===== config.mk =====
export PLATFORM = asap7
export DESIGN_NAME = llc_input_arbiter_flat
export DESIGN_NICKNAME = d
export VERILOG_FILES = /design/src/rtl/llc_input_arbiter_pkg.sv /design/src/rtl/llc_input_arbiter_if.sv /design/src/rtl/llc_arb_prio_sel.sv /design/src/rtl/llc_input_arbiter.sv /design/src/flat_wrapper.sv
export SDC_FILE = /design/constraint.sdc
export NUM_CORES = 1
export LEC_CHECK = 0
export ABC_CLOCK_PERIOD_IN_PS = 308
export BUFFER_PORTS_ARGS = -buffer_cell BUFx2_ASAP7_75t_R
export CORE_MARGIN = 2
export CORE_UTILIZATION = 45
export CORNER = BC
export CTS_CLUSTER_SIZE = 20
export DETAILED_ROUTE_END_ITERATION = 7
export HOLD_SLACK_MARGIN = 8.0
export PLACE_DENSITY = 0.67
export SYNTH_ARGS = -nofsm -noshare
export SYNTH_HDL_FRONTEND = slang
export SYNTH_SLANG_ARGS = --single-unit
export TNS_END_PERCENT = 100

===== constraint.sdc =====
# times in ps, capacitances in fF
create_clock -name clk -period 308 [get_ports clk]
set_input_delay 77 -clock clk [delete_from_list [all_inputs] [get_ports clk]]
set_output_delay 77 -clock clk [all_outputs]
set_load 0.5 [all_outputs]

===== src/rtl/llc_input_arbiter_pkg.sv =====
// Shared types for the LLC input arbiter: grant encodings, channel indices and
// the default set-counter width.
package llc_input_arbiter_pkg;

  localparam int LLC_SET_BITS = 10;

  typedef enum logic [2:0] {
    GRANT_NONE    = 3'd0,
    GRANT_RSP     = 3'd1,
    GRANT_RST_TB  = 3'd2,
    GRANT_WALK    = 3'd3,
    GRANT_STALLED = 3'd4,
    GRANT_REQ     = 3'd5,
    GRANT_DMA     = 3'd6
  } llc_grant_t;

  // Eligibility/winner bit i corresponds to grant code i+1.
  localparam int NUM_CH     = 6;
  localparam int CH_RSP     = 0;
  localparam int CH_RST_TB  = 1;
  localparam int CH_WALK    = 2;
  localparam int CH_STALLED = 3;
  localparam int CH_REQ     = 4;
  localparam int CH_DMA     = 5;

  function automatic llc_grant_t onehot_to_grant(input logic [NUM_CH-1:0] win);
    llc_grant_t g;
    g = GRANT_NONE;
    for (int i = 0; i < NUM_CH; i++) begin
      if (win[i]) g = llc_grant_t'(3'(i + 1));
    end
    return g;
  endfunction

endpackage


===== src/rtl/llc_input_arbiter_if.sv =====
// Channel valid/ready pairs, pass control and grant/walk status of the LLC
// input arbiter. The arbiter uses the slave modport.
interface llc_input_arbiter_if #(
  parameter int SET_BITS = llc_input_arbiter_pkg::LLC_SET_BITS
);
  import llc_input_arbiter_pkg::*;

  logic                llc_rsp_in_valid;
  logic                llc_rst_tb_valid;
  logic                llc_req_in_valid;
  logic                llc_dma_req_in_valid;
  logic                llc_rst_tb_i;
  logic                req_in_stalled_valid;
  logic                req_stall;
  logic                core_done;
  logic                llc_rsp_in_ready;
  logic                llc_rst_tb_ready;
  logic                llc_req_in_ready;
  logic                llc_dma_req_in_ready;
  llc_grant_t          grant;
  logic                grant_valid;
  logic [SET_BITS-1:0] walk_set;
  logic                walk_is_rst;
  logic                walk_active;
  logic                llc_rst_tb_done_valid;
  logic                llc_rst_tb_done_ready;

  modport master (
    output llc_rsp_in_valid, llc_rst_tb_valid, llc_req_in_valid, llc_dma_req_in_valid,
    output llc_rst_tb_i, req_in_stalled_valid, req_stall, core_done, llc_rst_tb_done_ready,
    input  llc_rsp_in_ready, llc_rst_tb_ready, llc_req_in_ready, llc_dma_req_in_ready,
    input  grant, grant_valid, walk_set, walk_is_rst, walk_active, llc_rst_tb_done_valid
  );

  modport slave (
    input  llc_rsp_in_valid, llc_rst_tb_valid, llc_req_in_valid, llc_dma_req_in_valid,
    input  llc_rst_tb_i, req_in_stalled_valid, req_stall, core_done, llc_rst_tb_done_ready,
    output llc_rsp_in_ready, llc_rst_tb_ready, llc_req_in_ready, llc_dma_req_in_ready,
    output grant, grant_valid, walk_set, walk_is_rst, walk_active, llc_rst_tb_done_valid
  );

endinterface


===== src/rtl/llc_arb_prio_sel.sv =====
// Combinational priority selector: one-hot winner from the eligibility vector.
// prefer_dma lets DMA outrank REQ (starvation override or round-robin turn).
module llc_arb_prio_sel
  import llc_input_arbiter_pkg::*;
(
  input  logic [NUM_CH-1:0] elig,
  input  logic              prefer_dma,
  output logic [NUM_CH-1:0] win
);

  always_comb begin
    win = '0;
    if (elig[CH_RSP])                      win[CH_RSP]     = 1'b1;
    else if (elig[CH_RST_TB])              win[CH_RST_TB]  = 1'b1;
    else if (elig[CH_WALK])                win[CH_WALK]    = 1'b1;
    else if (elig[CH_STALLED])             win[CH_STALLED] = 1'b1;
    else if (prefer_dma && elig[CH_DMA])   win[CH_DMA]     = 1'b1;
    else if (elig[CH_REQ])                 win[CH_REQ]     = 1'b1;
    else if (elig[CH_DMA])                 win[CH_DMA]     = 1'b1;
  end

endmodule


===== src/rtl/llc_input_arbiter.sv =====
// LLC input arbiter: picks one channel per DECODE->UPDATE pass, runs the
// flush/reset set walk and guards DMA from starvation. LLC_ARB_RR_EN selects
// round-robin REQ/DMA sharing instead of fixed REQ > DMA with starvation override.
module llc_input_arbiter
  import llc_input_arbiter_pkg::*;
#(
  parameter int SET_BITS   = LLC_SET_BITS,
  parameter int STARVE_MAX = 7
)(
  input logic               clk,
  input logic               rst,
  llc_input_arbiter_if.slave bus
);

  typedef enum logic [1:0] {IDLE, BUSY, DONE} state_t;

  state_t              state, state_nxt;
  llc_grant_t          grant;
  logic [SET_BITS-1:0] walk_set;
  logic                walk_active, walk_is_rst;
  logic [NUM_CH-1:0]   elig, win;
  logic                prefer_dma, arb_en, last_set;
  logic                grant_valid, done_valid;

  // Readies are gated by reset so they drop the instant reset is asserted.
  assign arb_en   = (state == IDLE) && rst;
  assign last_set = (walk_set == '1);

  always_comb begin
    elig             = '0;
    elig[CH_RSP]     = bus.llc_rsp_in_valid;
    elig[CH_RST_TB]  = bus.llc_rst_tb_valid && !walk_active;
    elig[CH_WALK]    = walk_active;
    elig[CH_STALLED] = bus.req_in_stalled_valid && !bus.req_stall;
    elig[CH_REQ]     = bus.llc_req_in_valid && !bus.req_stall && !walk_active;
    elig[CH_DMA]     = bus.llc_dma_req_in_valid && !bus.req_stall && !walk_active;
  end

  llc_arb_prio_sel u_prio_sel (
    .elig       (elig),
    .prefer_dma (prefer_dma),
    .win        (win)
  );

  always_ff @(posedge clk or negedge rst) begin
    if (!rst) state <= IDLE;
    else      state <= state_nxt;
  end

  always_comb begin
    state_nxt   = state;
    grant_valid = 1'b0;
    done_valid  = 1'b0;
    unique case (state)
      IDLE: if (arb_en && (|win)) state_nxt = BUSY;
      BUSY: begin
        grant_valid = 1'b1;
        if (bus.core_done)
          state_nxt = (grant == GRANT_WALK && last_set) ? DONE : IDLE;
      end
      DONE: begin
        done_valid = 1'b1;
        if (bus.llc_rst_tb_done_ready) state_nxt = IDLE;
      end
      default: state_nxt = IDLE;
    endcase
  end

  // Grant register and set walk; grant reads NONE outside BUSY.
  always_ff @(posedge clk or negedge rst) begin
    if (!rst) begin
      grant       <= GRANT_NONE;
      walk_set    <= '0;
      walk_active <= 1'b0;
      walk_is_rst <= 1'b0;
    end else begin
      case (state)
        IDLE: begin
          grant <= onehot_to_grant(win);
          if (win[CH_RST_TB]) begin
            walk_active <= 1'b1;
            walk_is_rst <= bus.llc_rst_tb_i;
            walk_set    <= '0;
          end
        end
        BUSY: if (bus.core_done) begin
          grant <= GRANT_NONE;
          if (grant == GRANT_RST_TB || grant == GRANT_WALK)
            walk_set <= walk_set + SET_BITS'(1);
        end
        DONE: if (bus.llc_rst_tb_done_ready) walk_active <= 1'b0;
        default: ;
      endcase
    end
  end

`ifdef LLC_ARB_RR_EN
  logic rr_ptr;

  always_ff @(posedge clk or negedge rst) begin
    if (!rst)                                     rr_ptr <= 1'b0;
    else if (arb_en && (win[CH_REQ] || win[CH_DMA])) rr_ptr <= ~rr_ptr;
  end

  assign prefer_dma = rr_ptr;
`else
  localparam logic [2:0] STARVE_LIM = 3'(STARVE_MAX);

  logic [2:0] starve_cnt;

  function automatic logic [2:0] sat_inc3(input logic [2:0] v);
    return (v == 3'h7) ? v : v + 3'd1;
  endfunction

  // Count REQ wins that left an eligible DMA waiting; any DMA win clears it.
  always_ff @(posedge clk or negedge rst) begin
    if (!rst)                                      starve_cnt <= '0;
    else if (arb_en && win[CH_DMA])                starve_cnt <= '0;
    else if (arb_en && win[CH_REQ] && elig[CH_DMA]) starve_cnt <= sat_inc3(starve_cnt);
  end

  assign prefer_dma = (starve_cnt >= STARVE_LIM);
`endif

  assign bus.llc_rsp_in_ready      = arb_en && win[CH_RSP];
  assign bus.llc_rst_tb_ready      = arb_en && win[CH_RST_TB];
  assign bus.llc_req_in_ready      = arb_en && win[CH_REQ];
  assign bus.llc_dma_req_in_ready  = arb_en && win[CH_DMA];
  assign bus.grant                 = grant;
  assign bus.grant_valid           = grant_valid;
  assign bus.walk_set              = walk_set;
  assign bus.walk_is_rst           = walk_is_rst;
  assign bus.walk_active           = walk_active;
  assign bus.llc_rst_tb_done_valid = done_valid;

endmodule


===== src/flat_wrapper.sv =====
// flat-port wrapper written by rule: the top's interface ports become plain ports
module llc_input_arbiter_flat import llc_input_arbiter_pkg::*;
#(
  parameter int SET_BITS   = LLC_SET_BITS,
  parameter int STARVE_MAX = 7
)
  (clk, rst, bus_llc_rsp_in_valid, bus_llc_rst_tb_valid, bus_llc_req_in_valid, bus_llc_dma_req_in_valid, bus_llc_rst_tb_i, bus_req_in_stalled_valid, bus_req_stall, bus_core_done, bus_llc_rst_tb_done_ready, bus_llc_rsp_in_ready, bus_llc_rst_tb_ready, bus_llc_req_in_ready, bus_llc_dma_req_in_ready, bus_grant, bus_grant_valid, bus_walk_set, bus_walk_is_rst, bus_walk_active, bus_llc_rst_tb_done_valid);
  llc_input_arbiter_if #(.SET_BITS(SET_BITS)) bus_i ();
  input logic clk;
  input logic rst;
  input wire logic [$bits(bus_i.llc_rsp_in_valid)-1:0] bus_llc_rsp_in_valid;
  input wire logic [$bits(bus_i.llc_rst_tb_valid)-1:0] bus_llc_rst_tb_valid;
  input wire logic [$bits(bus_i.llc_req_in_valid)-1:0] bus_llc_req_in_valid;
  input wire logic [$bits(bus_i.llc_dma_req_in_valid)-1:0] bus_llc_dma_req_in_valid;
  input wire logic [$bits(bus_i.llc_rst_tb_i)-1:0] bus_llc_rst_tb_i;
  input wire logic [$bits(bus_i.req_in_stalled_valid)-1:0] bus_req_in_stalled_valid;
  input wire logic [$bits(bus_i.req_stall)-1:0] bus_req_stall;
  input wire logic [$bits(bus_i.core_done)-1:0] bus_core_done;
  input wire logic [$bits(bus_i.llc_rst_tb_done_ready)-1:0] bus_llc_rst_tb_done_ready;
  output wire logic [$bits(bus_i.llc_rsp_in_ready)-1:0] bus_llc_rsp_in_ready;
  output wire logic [$bits(bus_i.llc_rst_tb_ready)-1:0] bus_llc_rst_tb_ready;
  output wire logic [$bits(bus_i.llc_req_in_ready)-1:0] bus_llc_req_in_ready;
  output wire logic [$bits(bus_i.llc_dma_req_in_ready)-1:0] bus_llc_dma_req_in_ready;
  output wire logic [$bits(bus_i.grant)-1:0] bus_grant;
  output wire logic [$bits(bus_i.grant_valid)-1:0] bus_grant_valid;
  output wire logic [$bits(bus_i.walk_set)-1:0] bus_walk_set;
  output wire logic [$bits(bus_i.walk_is_rst)-1:0] bus_walk_is_rst;
  output wire logic [$bits(bus_i.walk_active)-1:0] bus_walk_active;
  output wire logic [$bits(bus_i.llc_rst_tb_done_valid)-1:0] bus_llc_rst_tb_done_valid;
  assign bus_i.llc_rsp_in_valid = bus_llc_rsp_in_valid;
  assign bus_i.llc_rst_tb_valid = bus_llc_rst_tb_valid;
  assign bus_i.llc_req_in_valid = bus_llc_req_in_valid;
  assign bus_i.llc_dma_req_in_valid = bus_llc_dma_req_in_valid;
  assign bus_i.llc_rst_tb_i = bus_llc_rst_tb_i;
  assign bus_i.req_in_stalled_valid = bus_req_in_stalled_valid;
  assign bus_i.req_stall = bus_req_stall;
  assign bus_i.core_done = bus_core_done;
  assign bus_i.llc_rst_tb_done_ready = bus_llc_rst_tb_done_ready;
  assign bus_llc_rsp_in_ready = bus_i.llc_rsp_in_ready;
  assign bus_llc_rst_tb_ready = bus_i.llc_rst_tb_ready;
  assign bus_llc_req_in_ready = bus_i.llc_req_in_ready;
  assign bus_llc_dma_req_in_ready = bus_i.llc_dma_req_in_ready;
  assign bus_grant = bus_i.grant;
  assign bus_grant_valid = bus_i.grant_valid;
  assign bus_walk_set = bus_i.walk_set;
  assign bus_walk_is_rst = bus_i.walk_is_rst;
  assign bus_walk_active = bus_i.walk_active;
  assign bus_llc_rst_tb_done_valid = bus_i.llc_rst_tb_done_valid;
  llc_input_arbiter #(.SET_BITS(SET_BITS), .STARVE_MAX(STARVE_MAX)) u_core (.clk(clk), .rst(rst), .bus(bus_i));
endmodule

==> results of run 1 <==
final timing paths:
path / slack (ps) / to / from
worst max-delay path: 10 / bus_llc_dma_req_in_ready / u_core.starve_cnt[1]
worst min-delay path: 41 / u_core.bus.walk_set[6] / rst
worst max register to register: 103 / u_core.starve_cnt[2] / u_core.bus.walk_active
worst min register to register: 42 / u_core.bus.grant[0] / u_core.bus.grant[0]
max in group asynchronous: 222 / u_core.bus.grant[1] / rst
min in group clk: 42 / u_core.bus.grant[0] / u_core.bus.grant[0]
cells in the mapped netlist (all sizes together):
cell type | number | area, sq um
INV | 24 | 1.12
DFFASRHQN | 20 | 7.58
NOR2 | 12 | 1.22
AO21 | 11 | 0.962
AND2 | 9 | 0.846
AND3 | 9 | 0.787
NAND2 | 8 | 0.758
OR4 | 7 | 0.729
OAI21 | 6 | 0.700
BUF | 4 | 0.423
OA21 | 4 | 0.408
OR5 | 4 | 0.467
AND4 | 3 | 0.321
AND5 | 3 | 0.350
OR2 | 3 | 0.262
OR3 | 3 | 0.262
XNOR2 | 3 | 0.496
AO31 | 2 | 0.467
OA211 | 2 | 0.233
AO32 | 1 | 0.117
AOI21 | 1 | 0.117
NAND3 | 1 | 0.160
OA31 | 1 | 0.219
OAI22 | 1 | 0.146
TIEHI | 1 | 0.0437
worst max-delay path, stage by stage (launching register included):
cell                     delay, ps
DFFASRHQNx1_ASAP7_75t_R         59
OA31x2_ASAP7_75t_R              23
OR4x1_ASAP7_75t_R               28
OR4x1_ASAP7_75t_R               40
NOR2x2_ASAP7_75t_R              18
BUFx2_ASAP7_75t_R               17
state kept, by name (all words and copies together) (netlist names):
signal,count
u_core.bus.grant,3
u_core.starve_cnt,3
u_core.bus.walk_active,1
u_core.bus.walk_set,10
u_core.bus.walk_is_rst,1
u_core.state,2
routing by layer:
layer  part of all wire, %  up-vias  global-route usage, %
M7                       0        -                      0
M6                       0        0                      0
M5                     4.3        0                   1.65
M4                     8.4       20                   1.79
M3                      47       87                   9.20
M2                      40      811                   10.8
M1                       -      572                      -
cells by family after synthesis:
logic type | Yosys count | share of synthesized area [%]
simple gates | 62 | 32.1
flops | 20 | 39.5
other cells | 1 | 0.228
xor+xnor | 3 | 2.58
buf+inv | 28 | 8.05
compound gates | 29 | 17.5
layout make-up:
| cell class | instances | share of cell area (%) |
|---|---|---|
| Clock buffer | 4 | 1.66 |
| Inverter | 24 | 4.72 |
| Multi-Input combinational cell | 94 | 42.2 |
| Sequential cell | 20 | 31.9 |
| Tap cell | 46 | 5.64 |
| Tie cell | 20 | 3.68 |
| Timing Repair Buffer | 33 | 10.2 |
per-stage QoR:
step           hold WS (ps)  worst slack, ps  total power [mW]
6_report               41.5             10.2             0.363
3_3_place_gp           41.3             20.1             0.308
2_1_floorplan          38.6             54.9             0.261
5_1_grt                39.9             3.40             0.380
3_5_place_dp           41.1             19.5             0.310
4_1_cts                40.4             9.82             0.367
placed cells by master (no fill, tap or decap), types with 3 or more instances in the layout:
cell,instances
OR2x2_ASAP7_75t_R,3
OR3x1_ASAP7_75t_R,3
AO21x1_ASAP7_75t_R,11
OAI21x1_ASAP7_75t_R,6
INVx1_ASAP7_75t_R,23
NOR2x2_ASAP7_75t_R,3
AND3x1_ASAP7_75t_R,9
DFFASRHQNx1_ASAP7_75t_R,20
NOR2x1_ASAP7_75t_R,9
OR5x1_ASAP7_75t_R,4
BUFx2_ASAP7_75t_R,34
OR4x1_ASAP7_75t_R,6
OA21x2_ASAP7_75t_R,4
AND2x2_ASAP7_75t_R,8
NAND2x1_ASAP7_75t_R,7
AND5x1_ASAP7_75t_R,3
TIEHIx1_ASAP7_75t_R,20
power groups by stage:
stage	logic [mW]	clock network (mW)	registers, mW
final	0.145	0.0579	0.160
after global routing	0.156	0.0626	0.162
after CTS	0.148	0.0591	0.160
after detailed placement	0.147	0	0.163
after global placement	0.146	0	0.162
after floorplan	0.105	0	0.156
==> qor_table.md, run 1 <==
| Group | Quantity | Value |
|:---|:---|:---|
| clocking | CTS tree | built |
| drt | Post-detailed-route count of antenna-violating nets | 0 |
| run status | Result of the run | finished clean |
| clocking | Count of cells resized by post-cts repair | 0 |
| grt | Global-route wire length before repair | 701 microns |
| clocking | Latest clock arrival within the worst-skew pair | 34 ps |
| placed design | Number of placed instances with taps included | 237 |
| timing | Max-slew headroom at the worst pin | 78.1% |
| pwr | Portion of total power attributed to the clock network | 16.0% |
| critical path | Critical Path Sink Type | primary output |
| drt | Routed len/inst | 1.73 microns |
| logic synthesis | Register area share after synthesis | 39.5% |
| grt | Remaining global-route overflow | 0 |
| grt | Vias in the first global route | 1456 |
| timing | Final hold violation count | 0 |
| timing | Count of endpoints failing setup in the final report | 0 |
| logic synthesis | Mean instance size in the synthesized netlist | 0.134 sq um |
| cells and area | Syn-to-layout area delta | 23.8% |
| clocking | Clock-pin transition on the worst setup and hold timing paths | 26 ps |
| cells and area | Number of antenna repair diodes | 0 |
| pwr | Reported net switching power | 0.129 mW |
| drt | Drt first-iter violations | 18 |
| placed design | Area after detailed placement | 23.4 sq um |
| critical path | Critical path class | register to primary output |
| logic synthesis | Mapped cell area | 19.2 sq um |
| floorplanning | Overall die area | 111 sq um |
| critical path | Launching element type of the critical path | register |
| timing | Slew Limit Fails | 0 |
| clocking | Hold-fix buffers at CTS | 0 |
| placed design | Port-buffer cells | 31 |
| pwr | Part of the power in registers | 44.0% |
| pwr | Worst vdd rail ir drop | 5.20 mV |
| logic synthesis | Number of synthesized register bits | 20 |
| drt | M3 WL | 197 microns |
| floorplanning | Initial core utilization | 47.7% |
| drt | Routed length on M2 | 165 microns |
| hold path | Hold Crit Class | input pin to async pin |
| timing | Peak clock frequency supported by timing | 3360 MHz |
| floorplanning | Width of the chip | 10.5 microns |
| drt | Final Routed Wirelength | 416 microns |
| cells and area | Post-route cell area | 23.8 sq um |
| clocking | Number of clock sinks | 20 |
| timing | Unrepaired setup endpoints after global routing | false |
| pwr | Static Leak | 12.8 nW |
| critical path | Worst Path Arrival | 221 ps |
| drt | Wire length on M4 | 35 microns |
| cells and area | Net count, final | 207 |
| pwr | Power Density | 15200 mW/mm^2 |
| cells and area | Number of filler cells placed in the layout | 233 |
| clocking | Clock Tree Root | BUFx2_ASAP7_75t_R |
| drt | Total DRC errors in the routed layout | 0 |
| pwr | Proportion of total power due to net switching | 35.7% |
| timing | Setup skew after layout | 2.87 ps |
| pwr | Internal power of the cells | 0.233 mW |
| logic synthesis | Synth cell types | 35 |
| drt | Total iterations of the first detailed-routing run | 4 |
| clocking | Number of buffers inserted during clock tree synthesis | 3 |
| timing | Final Critical Period | 298 ps |
| critical path | Required time worst endpoint | 231 ps |
| cells and area | Post-layout util | 59.1% |
| cells and area | Flip-flop and latch area | 7.58 sq um |
| pwr | Proportion of power drawn by combinational gates | 40.0% |
| placed design | Final HPWL DP | 343 microns |
| logic synthesis | Post-Synthesis Cells | 143 |
| cells and area | Post-route insts no fill | 241 |
| timing | TNS Setup | 0 ps |
| clocking | Maximum buffer depth of the clock tree | 2 |
| drt | Via density | 6.18 |
| floorplanning | Number of placement rows | 23 |
| critical path | Reg2reg path depth | 5 |
| cells and area | Share of post-route cells with drive strength above 1 | 34.4% |
| floorplanning | Number of ports placed on the die boundary | 32 |
| grt | Total global routing track utilization | 4.82% |
| placed design | Last weighted congestion value of the routability-driven placer | 0.526 |
| clocking | Number of H-tree branching levels | 1 |
| timing | Worst-Margin Slew | 70.2 ps |
| cells and area | Area used by multi-input combinational logic | 10.0 sq um |
| timing | Final critical-path share of the clock period | 96.7% |
| drt | Total number of vias | 1490 |
| floorplanning | Die outline height | 10.5 microns |
| clocking | Setup Buffers After CTS | 0 |
| floorplanning | Core ar. | 40.2 sq um |
| run | Count of maximum capacitance violations | 0 |
| critical path | Critical path peak fanout | 4 |
| logic synthesis | Number of warnings reported in the yosys synthesis log | 1 |
| grt | Pin count of the biggest net entering global routing | 15 |
No activity file was read; power rests on OpenSTA's default activity.
==> inputs of run 2 (changes only) <==
CTS_BUF_LIST = BUFx16f_ASAP7_75t_R   (was not set)
==> run 2 against run 1 <==
  * Sequential cell count stayed put
  * Critical path type unchanged
  * Via count is 0.20% lower
  * Largest cell class unchanged
  * Utilization is 1.6 points higher
  * Largest power group unchanged
  * Sequential share of layout area is 0.82 points lower
  * First-iteration DRC count is 11% higher
==> qor_table.md, run 2 (synthesized netlist as in run 1, its figures left out) <==
| Group | Quantity | Value | vs previous |
|:---|:---|:---|:---|
| drt | M3 WL | 202 microns | +2.5% |
| clocking | Maximum buffer depth of the clock tree | 2 | unchanged |
| grt | Global-route wire length before repair | 702 microns | +0.14% |
| cells and area | Post-route cell area | 24.4 sq um | +2.6% |
| cells and area | Net count, final | 207 | unchanged |
| pwr | Proportion of power drawn by combinational gates | 33.4% | -6.6 points |
| floorplanning | Core ar. | 40.2 sq um | unchanged |
| floorplanning | Overall die area | 111 sq um | unchanged |
| placed design | Last weighted congestion value of the routability-driven placer | 0.526 | unchanged |
| timing | Unrepaired setup endpoints after global routing | false |  |
| placed design | Port-buffer cells | 31 | unchanged |
| timing | Worst-Margin Slew | 70.0 ps | -0.241 ps |
| placed design | Final HPWL DP | 343 microns | unchanged |
| cells and area | Share of post-route cells with drive strength above 1 | 34.4% | unchanged |
| critical path | Crit-path leading delay family | simple AND/OR/NAND/NOR gates |  |
| critical path | Critical path class | register to primary output |  |
| cells and area | Largest Register | u_core.bus.walk_set |  |
| grt | Vias in the first global route | 1450 | -0.41% |
| pwr | Proportion of total power due to net switching | 31.9% | -3.8 points |
| critical path | Delay contributed by the slowest stage of the critical path | 55 ps | -4 ps |
| cells and area | Most common cell after layout, fill and taps aside | BUFx2_ASAP7_75t_R |  |
| cells and area | Post-layout util | 60.7% | +1.6 points |
| cells and area | Post-route insts no fill | 241 | unchanged |
| timing | Final Critical Period | 288 ps | -9.41 ps |
| critical path | Crit-path most repeated cell | OR4x1_ASAP7_75t_R |  |
| hold path | Hold Crit Class | register to register |  |
| pwr | Static Leak | 13.6 nW | +5.7% |
| run status | Result of the run | finished clean |  |
| drt | Routed len/inst | 1.75 microns | +1.2% |
| drt | Routed length on M2 | 166 microns | +0.61% |
| timing | Worst hold slack | 41.4 ps | -0.0444 ps |
| cells and area | Largest register FFs | 10 | unchanged |
| timing | Final critical-path share of the clock period | 93.6% | -3.1 points |
| cells and area | Commonest non-fill, non-tap cells in the layout | BUFx2_ASAP7_75t_R (31), INVx1_ASAP7_75t_R (23), DFFASRHQNx1_ASAP7_75t_R (20), TIEHIx1_ASAP7_75t_R (20), AO21x1_ASAP7_75t_R (11) |  |
| critical path | Crit path buf inv count | 1 | unchanged |
| critical path | Required time worst endpoint | 231 ps | about the same |
| timing | Max-slew headroom at the worst pin | 78.1% | about the same |
| timing | Slew Limit Fails | 0 | unchanged |
| clocking | Clock Tree Root | BUFx16f_ASAP7_75t_R |  |
| floorplanning | Die outline height | 10.5 microns | unchanged |
| floorplanning | Width of the chip | 10.5 microns | unchanged |
| clocking | Latest clock arrival within the worst-skew pair | 29 ps | -6 ps |
| cells and area | Area used by multi-input combinational logic | 10.0 sq um | unchanged |
| placed design | Area after detailed placement | 23.4 sq um | unchanged |
| timing | Setup skew after layout | 1.36 ps | -1.51 ps |
| clocking | Setup Buffers After CTS | 0 | unchanged |
| clocking | Count of cells resized by post-cts repair | 0 | unchanged |
| grt | Total global routing track utilization | 4.85% | +0.032 points |
| critical path | Cells traversed along the worst timing path | OA31x2 > OR4x1 > OR4x1 > NOR2x2 > BUFx2 |  |
| pwr | Worst vdd rail ir drop | 6.87 mV | +32% |
| drt | Total number of vias | 1487 | -0.20% |
| critical path | Slowest-stage cell, CP | DFFASRHQNx1_ASAP7_75t_R |  |
| clocking | Clock-pin transition on the worst setup and hold timing paths | 9 ps | -17 ps |
| clocking | CTS tree | built |  |
| floorplanning | Number of ports placed on the die boundary | 32 | unchanged |
| cells and area | Number of filler cells placed in the layout | 225 | -3.4% |
| placed design | Number of placed instances with taps included | 237 | unchanged |
| run | Count of maximum capacitance violations | 0 | unchanged |
| clocking | Number of H-tree branching levels | 1 | unchanged |
| grt | Remaining global-route overflow | 0 | unchanged |
| cells and area | Flip-flop and latch area | 7.58 sq um | unchanged |
| drt | Final Routed Wirelength | 421 microns | +1.2% |
| timing | Final hold violation count | 0 | unchanged |
| timing | Worst Slack Setup Final | 19.6 ps | +9.41 ps |
| pwr | Power Density | 17900 mW/mm^2 | +17% |
| pwr | Part of the power in registers | 37.0% | -7.0 points |
| drt | Via density | 6.17 | -0.20% |
| timing | Count of endpoints failing setup in the final report | 0 | unchanged |
| cells and area | Number of antenna repair diodes | 0 | unchanged |
| placed design | Pre-CTS worst setup slack | 19.5 ps | unchanged |
| clocking | Number of buffers inserted during clock tree synthesis | 3 | unchanged |
| drt | Total iterations of the first detailed-routing run | 4 | unchanged |
| drt | Wire length on M4 | 33 microns | -5.7% |
| critical path | Critical Path Sink Type | primary output |  |
| drt | Total DRC errors in the routed layout | 0 | unchanged |
| grt | Pin count of the biggest net entering global routing | 15 | unchanged |
| pwr | Portion of total power attributed to the clock network | 29.5% | +13 points |
| floorplanning | Number of placement rows | 23 | unchanged |
| drt | Drt first-iter violations | 20 | +2 |
| clocking | Hold-fix buffers at CTS | 0 | unchanged |
| pwr | PnR Total Power | 0.436 mW | +20% |
| critical path | Worst Path Arrival | 211 ps | -9 ps |
| cells and area | Syn-to-layout area delta | 27.1% |  |
| pwr | Internal power of the cells | 0.297 mW | +27% |
| drt | Post-detailed-route count of antenna-violating nets | 0 | unchanged |
| cells and area | Top flop regs | u_core.bus.walk_set x10, u_core.bus.grant x3, u_core.starve_cnt x3 |  |
| floorplanning | Initial core utilization | 47.7% | unchanged |
| critical path | Launching element type of the critical path | register |  |
| timing | TNS Setup | 0 ps | unchanged |
| clocking | Number of clock sinks | 20 | unchanged |
| pwr | Reported net switching power | 0.139 mW | +7.5% |
| timing | Peak clock frequency supported by timing | 3470 MHz | +3.3% |
| critical path | Critical path peak fanout | 4 | unchanged |
| drt | Highest Signal Layer | M5 |  |
run 2: cell types whose count changed in the layout (fill, tap and decap cells not counted), sizes merged:
cell	change
INV	+1
BUF	-1
run 2: per-layer routing:
metal  track usage, %  vias to the layer above
M1                  -                      572
M6                  0                        0
M7                  0                        -
M4               2.01                       20
M5               1.54                        0
M3               9.28                       77
M2               10.8                      818
run 2: power by group through the flow:
stage	sequential (mW)	clock (mW)	combinational [mW]
2_1_floorplan	0.156	0	0.105
3_3_place_gp	0.162	0	0.146
3_5_place_dp	0.163	0	0.147
4_1_cts	0.161	0.130	0.148
5_1_grt	0.164	0.133	0.155
6_report	0.161	0.129	0.146
run 2: layout make-up:
| class | count | area share (%) |
|---|---|---|
| Multi-Input combinational cell | 94 | 41.1 |
| Sequential cell | 20 | 31.1 |
| Timing Repair Buffer | 33 | 9.98 |
| Tap cell | 46 | 5.50 |
| Inverter | 24 | 4.60 |
| Clock buffer | 3 | 3.94 |
| Tie cell | 20 | 3.58 |
| Clock inverter | 1 | 0.239 |
run 2: worst paths after layout:
kind                                   startpoint  depth (start not counted)                        to  slack [ps]
max in group asynchronous                     rst                          2    u_core.bus.walk_set[3]         213
hold / removal                u_core.bus.grant[0]                          1       u_core.bus.grant[0]          41
setup reg to reg           u_core.bus.walk_active                          5      u_core.starve_cnt[2]         103
min in group asynchronous                     rst                          1      u_core.starve_cnt[0]          51
hold reg to reg               u_core.bus.grant[0]                          1       u_core.bus.grant[0]          41
setup / recovery             u_core.starve_cnt[1]                          5  bus_llc_dma_req_in_ready          20
==> inputs of run 3 (changes only) <==
CORE_ASPECT_RATIO = 0.75   (was not set)
CORE_MARGIN = 0.5   (was 2)
==> run 3 against run 2 <==
  * Non-clock buffer count unchanged
  * Sequential share of layout area up 0.21 points
  * Utilization fell by 0.40 points
  * Global-route usage grew 4.1 points
  * Total power about the same
  * Routed wire length is 11% lower
  * Sequential cell count unchanged
  * Die area shrank 49%
==> qor_table.md, run 3 (synthesized netlist as in run 1, its figures left out) <==
| Group | Quantity | Value | vs previous |
|:---|:---|:---|:---|
| run status | Result of the run | finished clean |  |
| clocking | Number of H-tree branching levels | 1 | unchanged |
| clocking | Maximum buffer depth of the clock tree | 2 | unchanged |
| critical path | Reg2reg path depth | 5 | unchanged |
| critical path | Required time worst endpoint | 231 ps | about the same |
| timing | Final hold violation count | 0 | unchanged |
| floorplanning | Core ar. | 40.2 sq um | unchanged |
| pwr | Proportion of total power due to net switching | 31.7% | -0.17 points |
| drt | Drt first-iter violations | 22 | +10% |
| clocking | Number of buffers inserted during clock tree synthesis | 3 | unchanged |
| drt | Post-detailed-route count of antenna-violating nets | 0 | unchanged |
| cells and area | Number of antenna repair diodes | 0 | unchanged |
| critical path | Critical Path Sink Type | primary output |  |
| cells and area | Top flop regs | u_core.bus.walk_set x10, u_core.bus.grant x3, u_core.starve_cnt x3 |  |
| critical path | Worst Path Arrival | 213 ps | +2 ps |
| critical path | FF-to-FF setup slack | 104 ps | about the same |
| placed design | Pre-CTS worst setup slack | 17.9 ps | -1.66 ps |
| cells and area | Net count, final | 207 | unchanged |
| cells and area | Largest register FFs | 10 | unchanged |
| cells and area | Commonest non-fill, non-tap cells in the layout | BUFx2_ASAP7_75t_R (31), INVx1_ASAP7_75t_R (23), DFFASRHQNx1_ASAP7_75t_R (20), TIEHIx1_ASAP7_75t_R (20), AO21x1_ASAP7_75t_R (11) |  |
| pwr | Reported net switching power | 0.138 mW | -0.56% |
| placed design | Last weighted congestion value of the routability-driven placer | 0.529 | +0.55% |
| drt | Via density | 6.39 | +3.5% |
| timing | Worst Slack Setup Final | 17.6 ps | -2.05 ps |
| grt | Total global routing track utilization | 8.98% | +4.1 points |
| grt | Vias in the first global route | 1405 | -3.1% |
| clocking | Number of clock sinks | 20 | unchanged |
| timing | Worst-Margin Slew | 68.9 ps | -1.08 ps |
| floorplanning | Die outline height | 6.66 microns | -37% |
| critical path | Reg2reg end | u_core.starve_cnt[2] |  |
| cells and area | Largest Register | u_core.bus.walk_set |  |
| pwr | Portion of total power attributed to the clock network | 30.0% | +0.5 points |
| timing | Final critical-path share of the clock period | 94.3% | +0.66 points |
| hold path | Critical hold path startpoint | u_core.bus.grant[1] |  |
| grt | Global-route wire length before repair | 637 microns | -9.3% |
| floorplanning | Overall die area | 56.9 sq um | -49% |
| timing | Max-slew headroom at the worst pin | 78.5% | +0.34 points |
| timing | Unrepaired setup endpoints after global routing | false |  |
| drt | Final Routed Wirelength | 375 microns | -11% |
| grt | Pin count of the biggest net entering global routing | 15 | unchanged |
| critical path | Critical path peak fanout | 4 | unchanged |
| critical path | Launching element type of the critical path | register |  |
| pwr | Proportion of power drawn by combinational gates | 33.1% | -0.3 points |
| pwr | Worst vdd rail ir drop | 5.94 mV | -14% |
| timing | Setup skew after layout | 1.49 ps | +0.127 ps |
| drt | Total number of vias | 1501 | +0.94% |
| floorplanning | Number of placement rows | 20 | -13% |
| clocking | Latest clock arrival within the worst-skew pair | 28 ps | about the same |
| timing | Peak clock frequency supported by timing | 3440 MHz | -0.70% |
| pwr | Power Density | 18000 mW/mm^2 | +0.62% |
| clocking | Count of cells resized by post-cts repair | 0 | unchanged |
| hold path | Worst Hold End | u_core.bus.grant[1] |  |
| clocking | Setup Buffers After CTS | 0 | unchanged |
| cells and area | Syn-to-layout area delta | 26.3% |  |
| hold path | Count of cells along the worst hold path | 1 | unchanged |
| critical path | Critical path class | register to primary output |  |
| pwr | Part of the power in registers | 36.9% | about the same |
| pwr | Internal power of the cells | 0.297 mW | +0.21% |
| placed design | Port-buffer cells | 31 | unchanged |
| clocking | Clock-pin transition on the worst setup and hold timing paths | 9 ps | about the same |
| clocking | Hold-fix buffers at CTS | 0 | unchanged |
| timing | Count of endpoints failing setup in the final report | 0 | unchanged |
| timing | TNS Setup | 0 ps | unchanged |
| cells and area | Most common cell after layout, fill and taps aside | BUFx2_ASAP7_75t_R |  |
| hold path | Hold Crit Class | register to register |  |
| timing | Slew Limit Fails | 0 | unchanged |
| floorplanning | Number of ports placed on the die boundary | 32 | unchanged |
| cells and area | Share of post-route cells with drive strength above 1 | 34.4% | unchanged |
| pwr | Static Leak | 13.6 nW | +0.12% |
| drt | Total iterations of the first detailed-routing run | 3 | -1 |
| clocking | Clock Tree Root | BUFx16f_ASAP7_75t_R |  |
| grt | Remaining global-route overflow | 0 | unchanged |
| drt | Routed len/inst | 1.60 microns | -8.7% |
| placed design | Final HPWL DP | 300 microns | -13% |
| run | Count of maximum capacitance violations | 0 | unchanged |
| timing | Final Critical Period | 290 ps | +2.05 ps |
| floorplanning | Initial core utilization | 47.7% | unchanged |
| floorplanning | Width of the chip | 8.54 microns | -19% |
| critical path | FF-to-FF Start | u_core.bus.walk_active |  |
| drt | Total DRC errors in the routed layout | 0 | unchanged |
| clocking | CTS tree | built |  |
run 3: changes by cell type in the layout (fill, tap and decap cells not counted):
| cell | previous run | this run |
|---|---|---|
| INVx2_ASAP7_75t_R | 1 | 0 |
| INVx3_ASAP7_75t_R | 0 | 1 |
run 3: area by class of cell:
| class | count | area, sq um |
|---|---|---|
| Multi-Input combinational cell | 94 | 10.0 |
| Timing Repair Buffer | 33 | 2.43 |
| Inverter | 24 | 1.12 |
| Fill cell | 232 | 16.0 |
| Sequential cell | 20 | 7.58 |
| Clock inverter | 1 | 0.0729 |
| Clock buffer | 3 | 0.962 |
| Tie cell | 20 | 0.875 |
| Tap cell | 40 | 1.17 |
run 3: how the worst max path moves through the flow:
stage	from	to	depth (start not counted)
final	u_core.starve_cnt[1]	bus_llc_dma_req_in_ready	5
after CTS	u_core.starve_cnt[1]	bus_llc_dma_req_in_ready	5
after detailed placement	bus_llc_req_in_valid	bus_llc_dma_req_in_ready	6
after global placement	bus_llc_req_in_valid	bus_llc_dma_req_in_ready	6
after floorplan	bus_llc_req_in_valid	bus_llc_dma_req_in_ready	4
after global routing	u_core.starve_cnt[1]	bus_llc_dma_req_in_ready	5
run 3: critical path, stage by stage, from the launching register on:
cell and delay, ps:
DFFASRHQNx1_ASAP7_75t_R 55, OA31x2_ASAP7_75t_R 23, OR4x1_ASAP7_75t_R 29, OR4x1_ASAP7_75t_R 41
NOR2x2_ASAP7_75t_R 18, BUFx2_ASAP7_75t_R 17
run 3: power groups by stage:
stage          Clock (mW)  Sequential (mW)  Combinational [mW]
6_report            0.131            0.161               0.144
5_1_grt             0.134            0.164               0.152
4_1_cts             0.131            0.161               0.145
3_5_place_dp            0            0.163               0.144
3_3_place_gp            0            0.162               0.143
2_1_floorplan           0            0.156               0.105
run 3: metrics by stage:
step	area (sq um)	instances	total power, mW	hold WS [ps]	util [%]
3_3_place_gp	23.2	231	0.305	40.2	57.7
2_1_floorplan	20.0	162	0.261	38.6	-
3_5_place_dp	23.2	231	0.307	41.2	57.7
4_1_cts	24.2	235	0.438	41.2	60.3
5_1_grt	24.2	235	0.450	41.6	60.3
6_report	24.2	235	0.436	40.7	60.3
run 3: layer usage:
layer	routed length, microns	share of wire, %	vias up	GRT usage [%]
M1	-	-	573	-
M2	158	42	821	23.1
M3	172	46	85	16.6
M4	31	8.3	22	2.50
M5	12	3.2	0	2.09
M6	0	0	0	0
M7	0	0	-	0
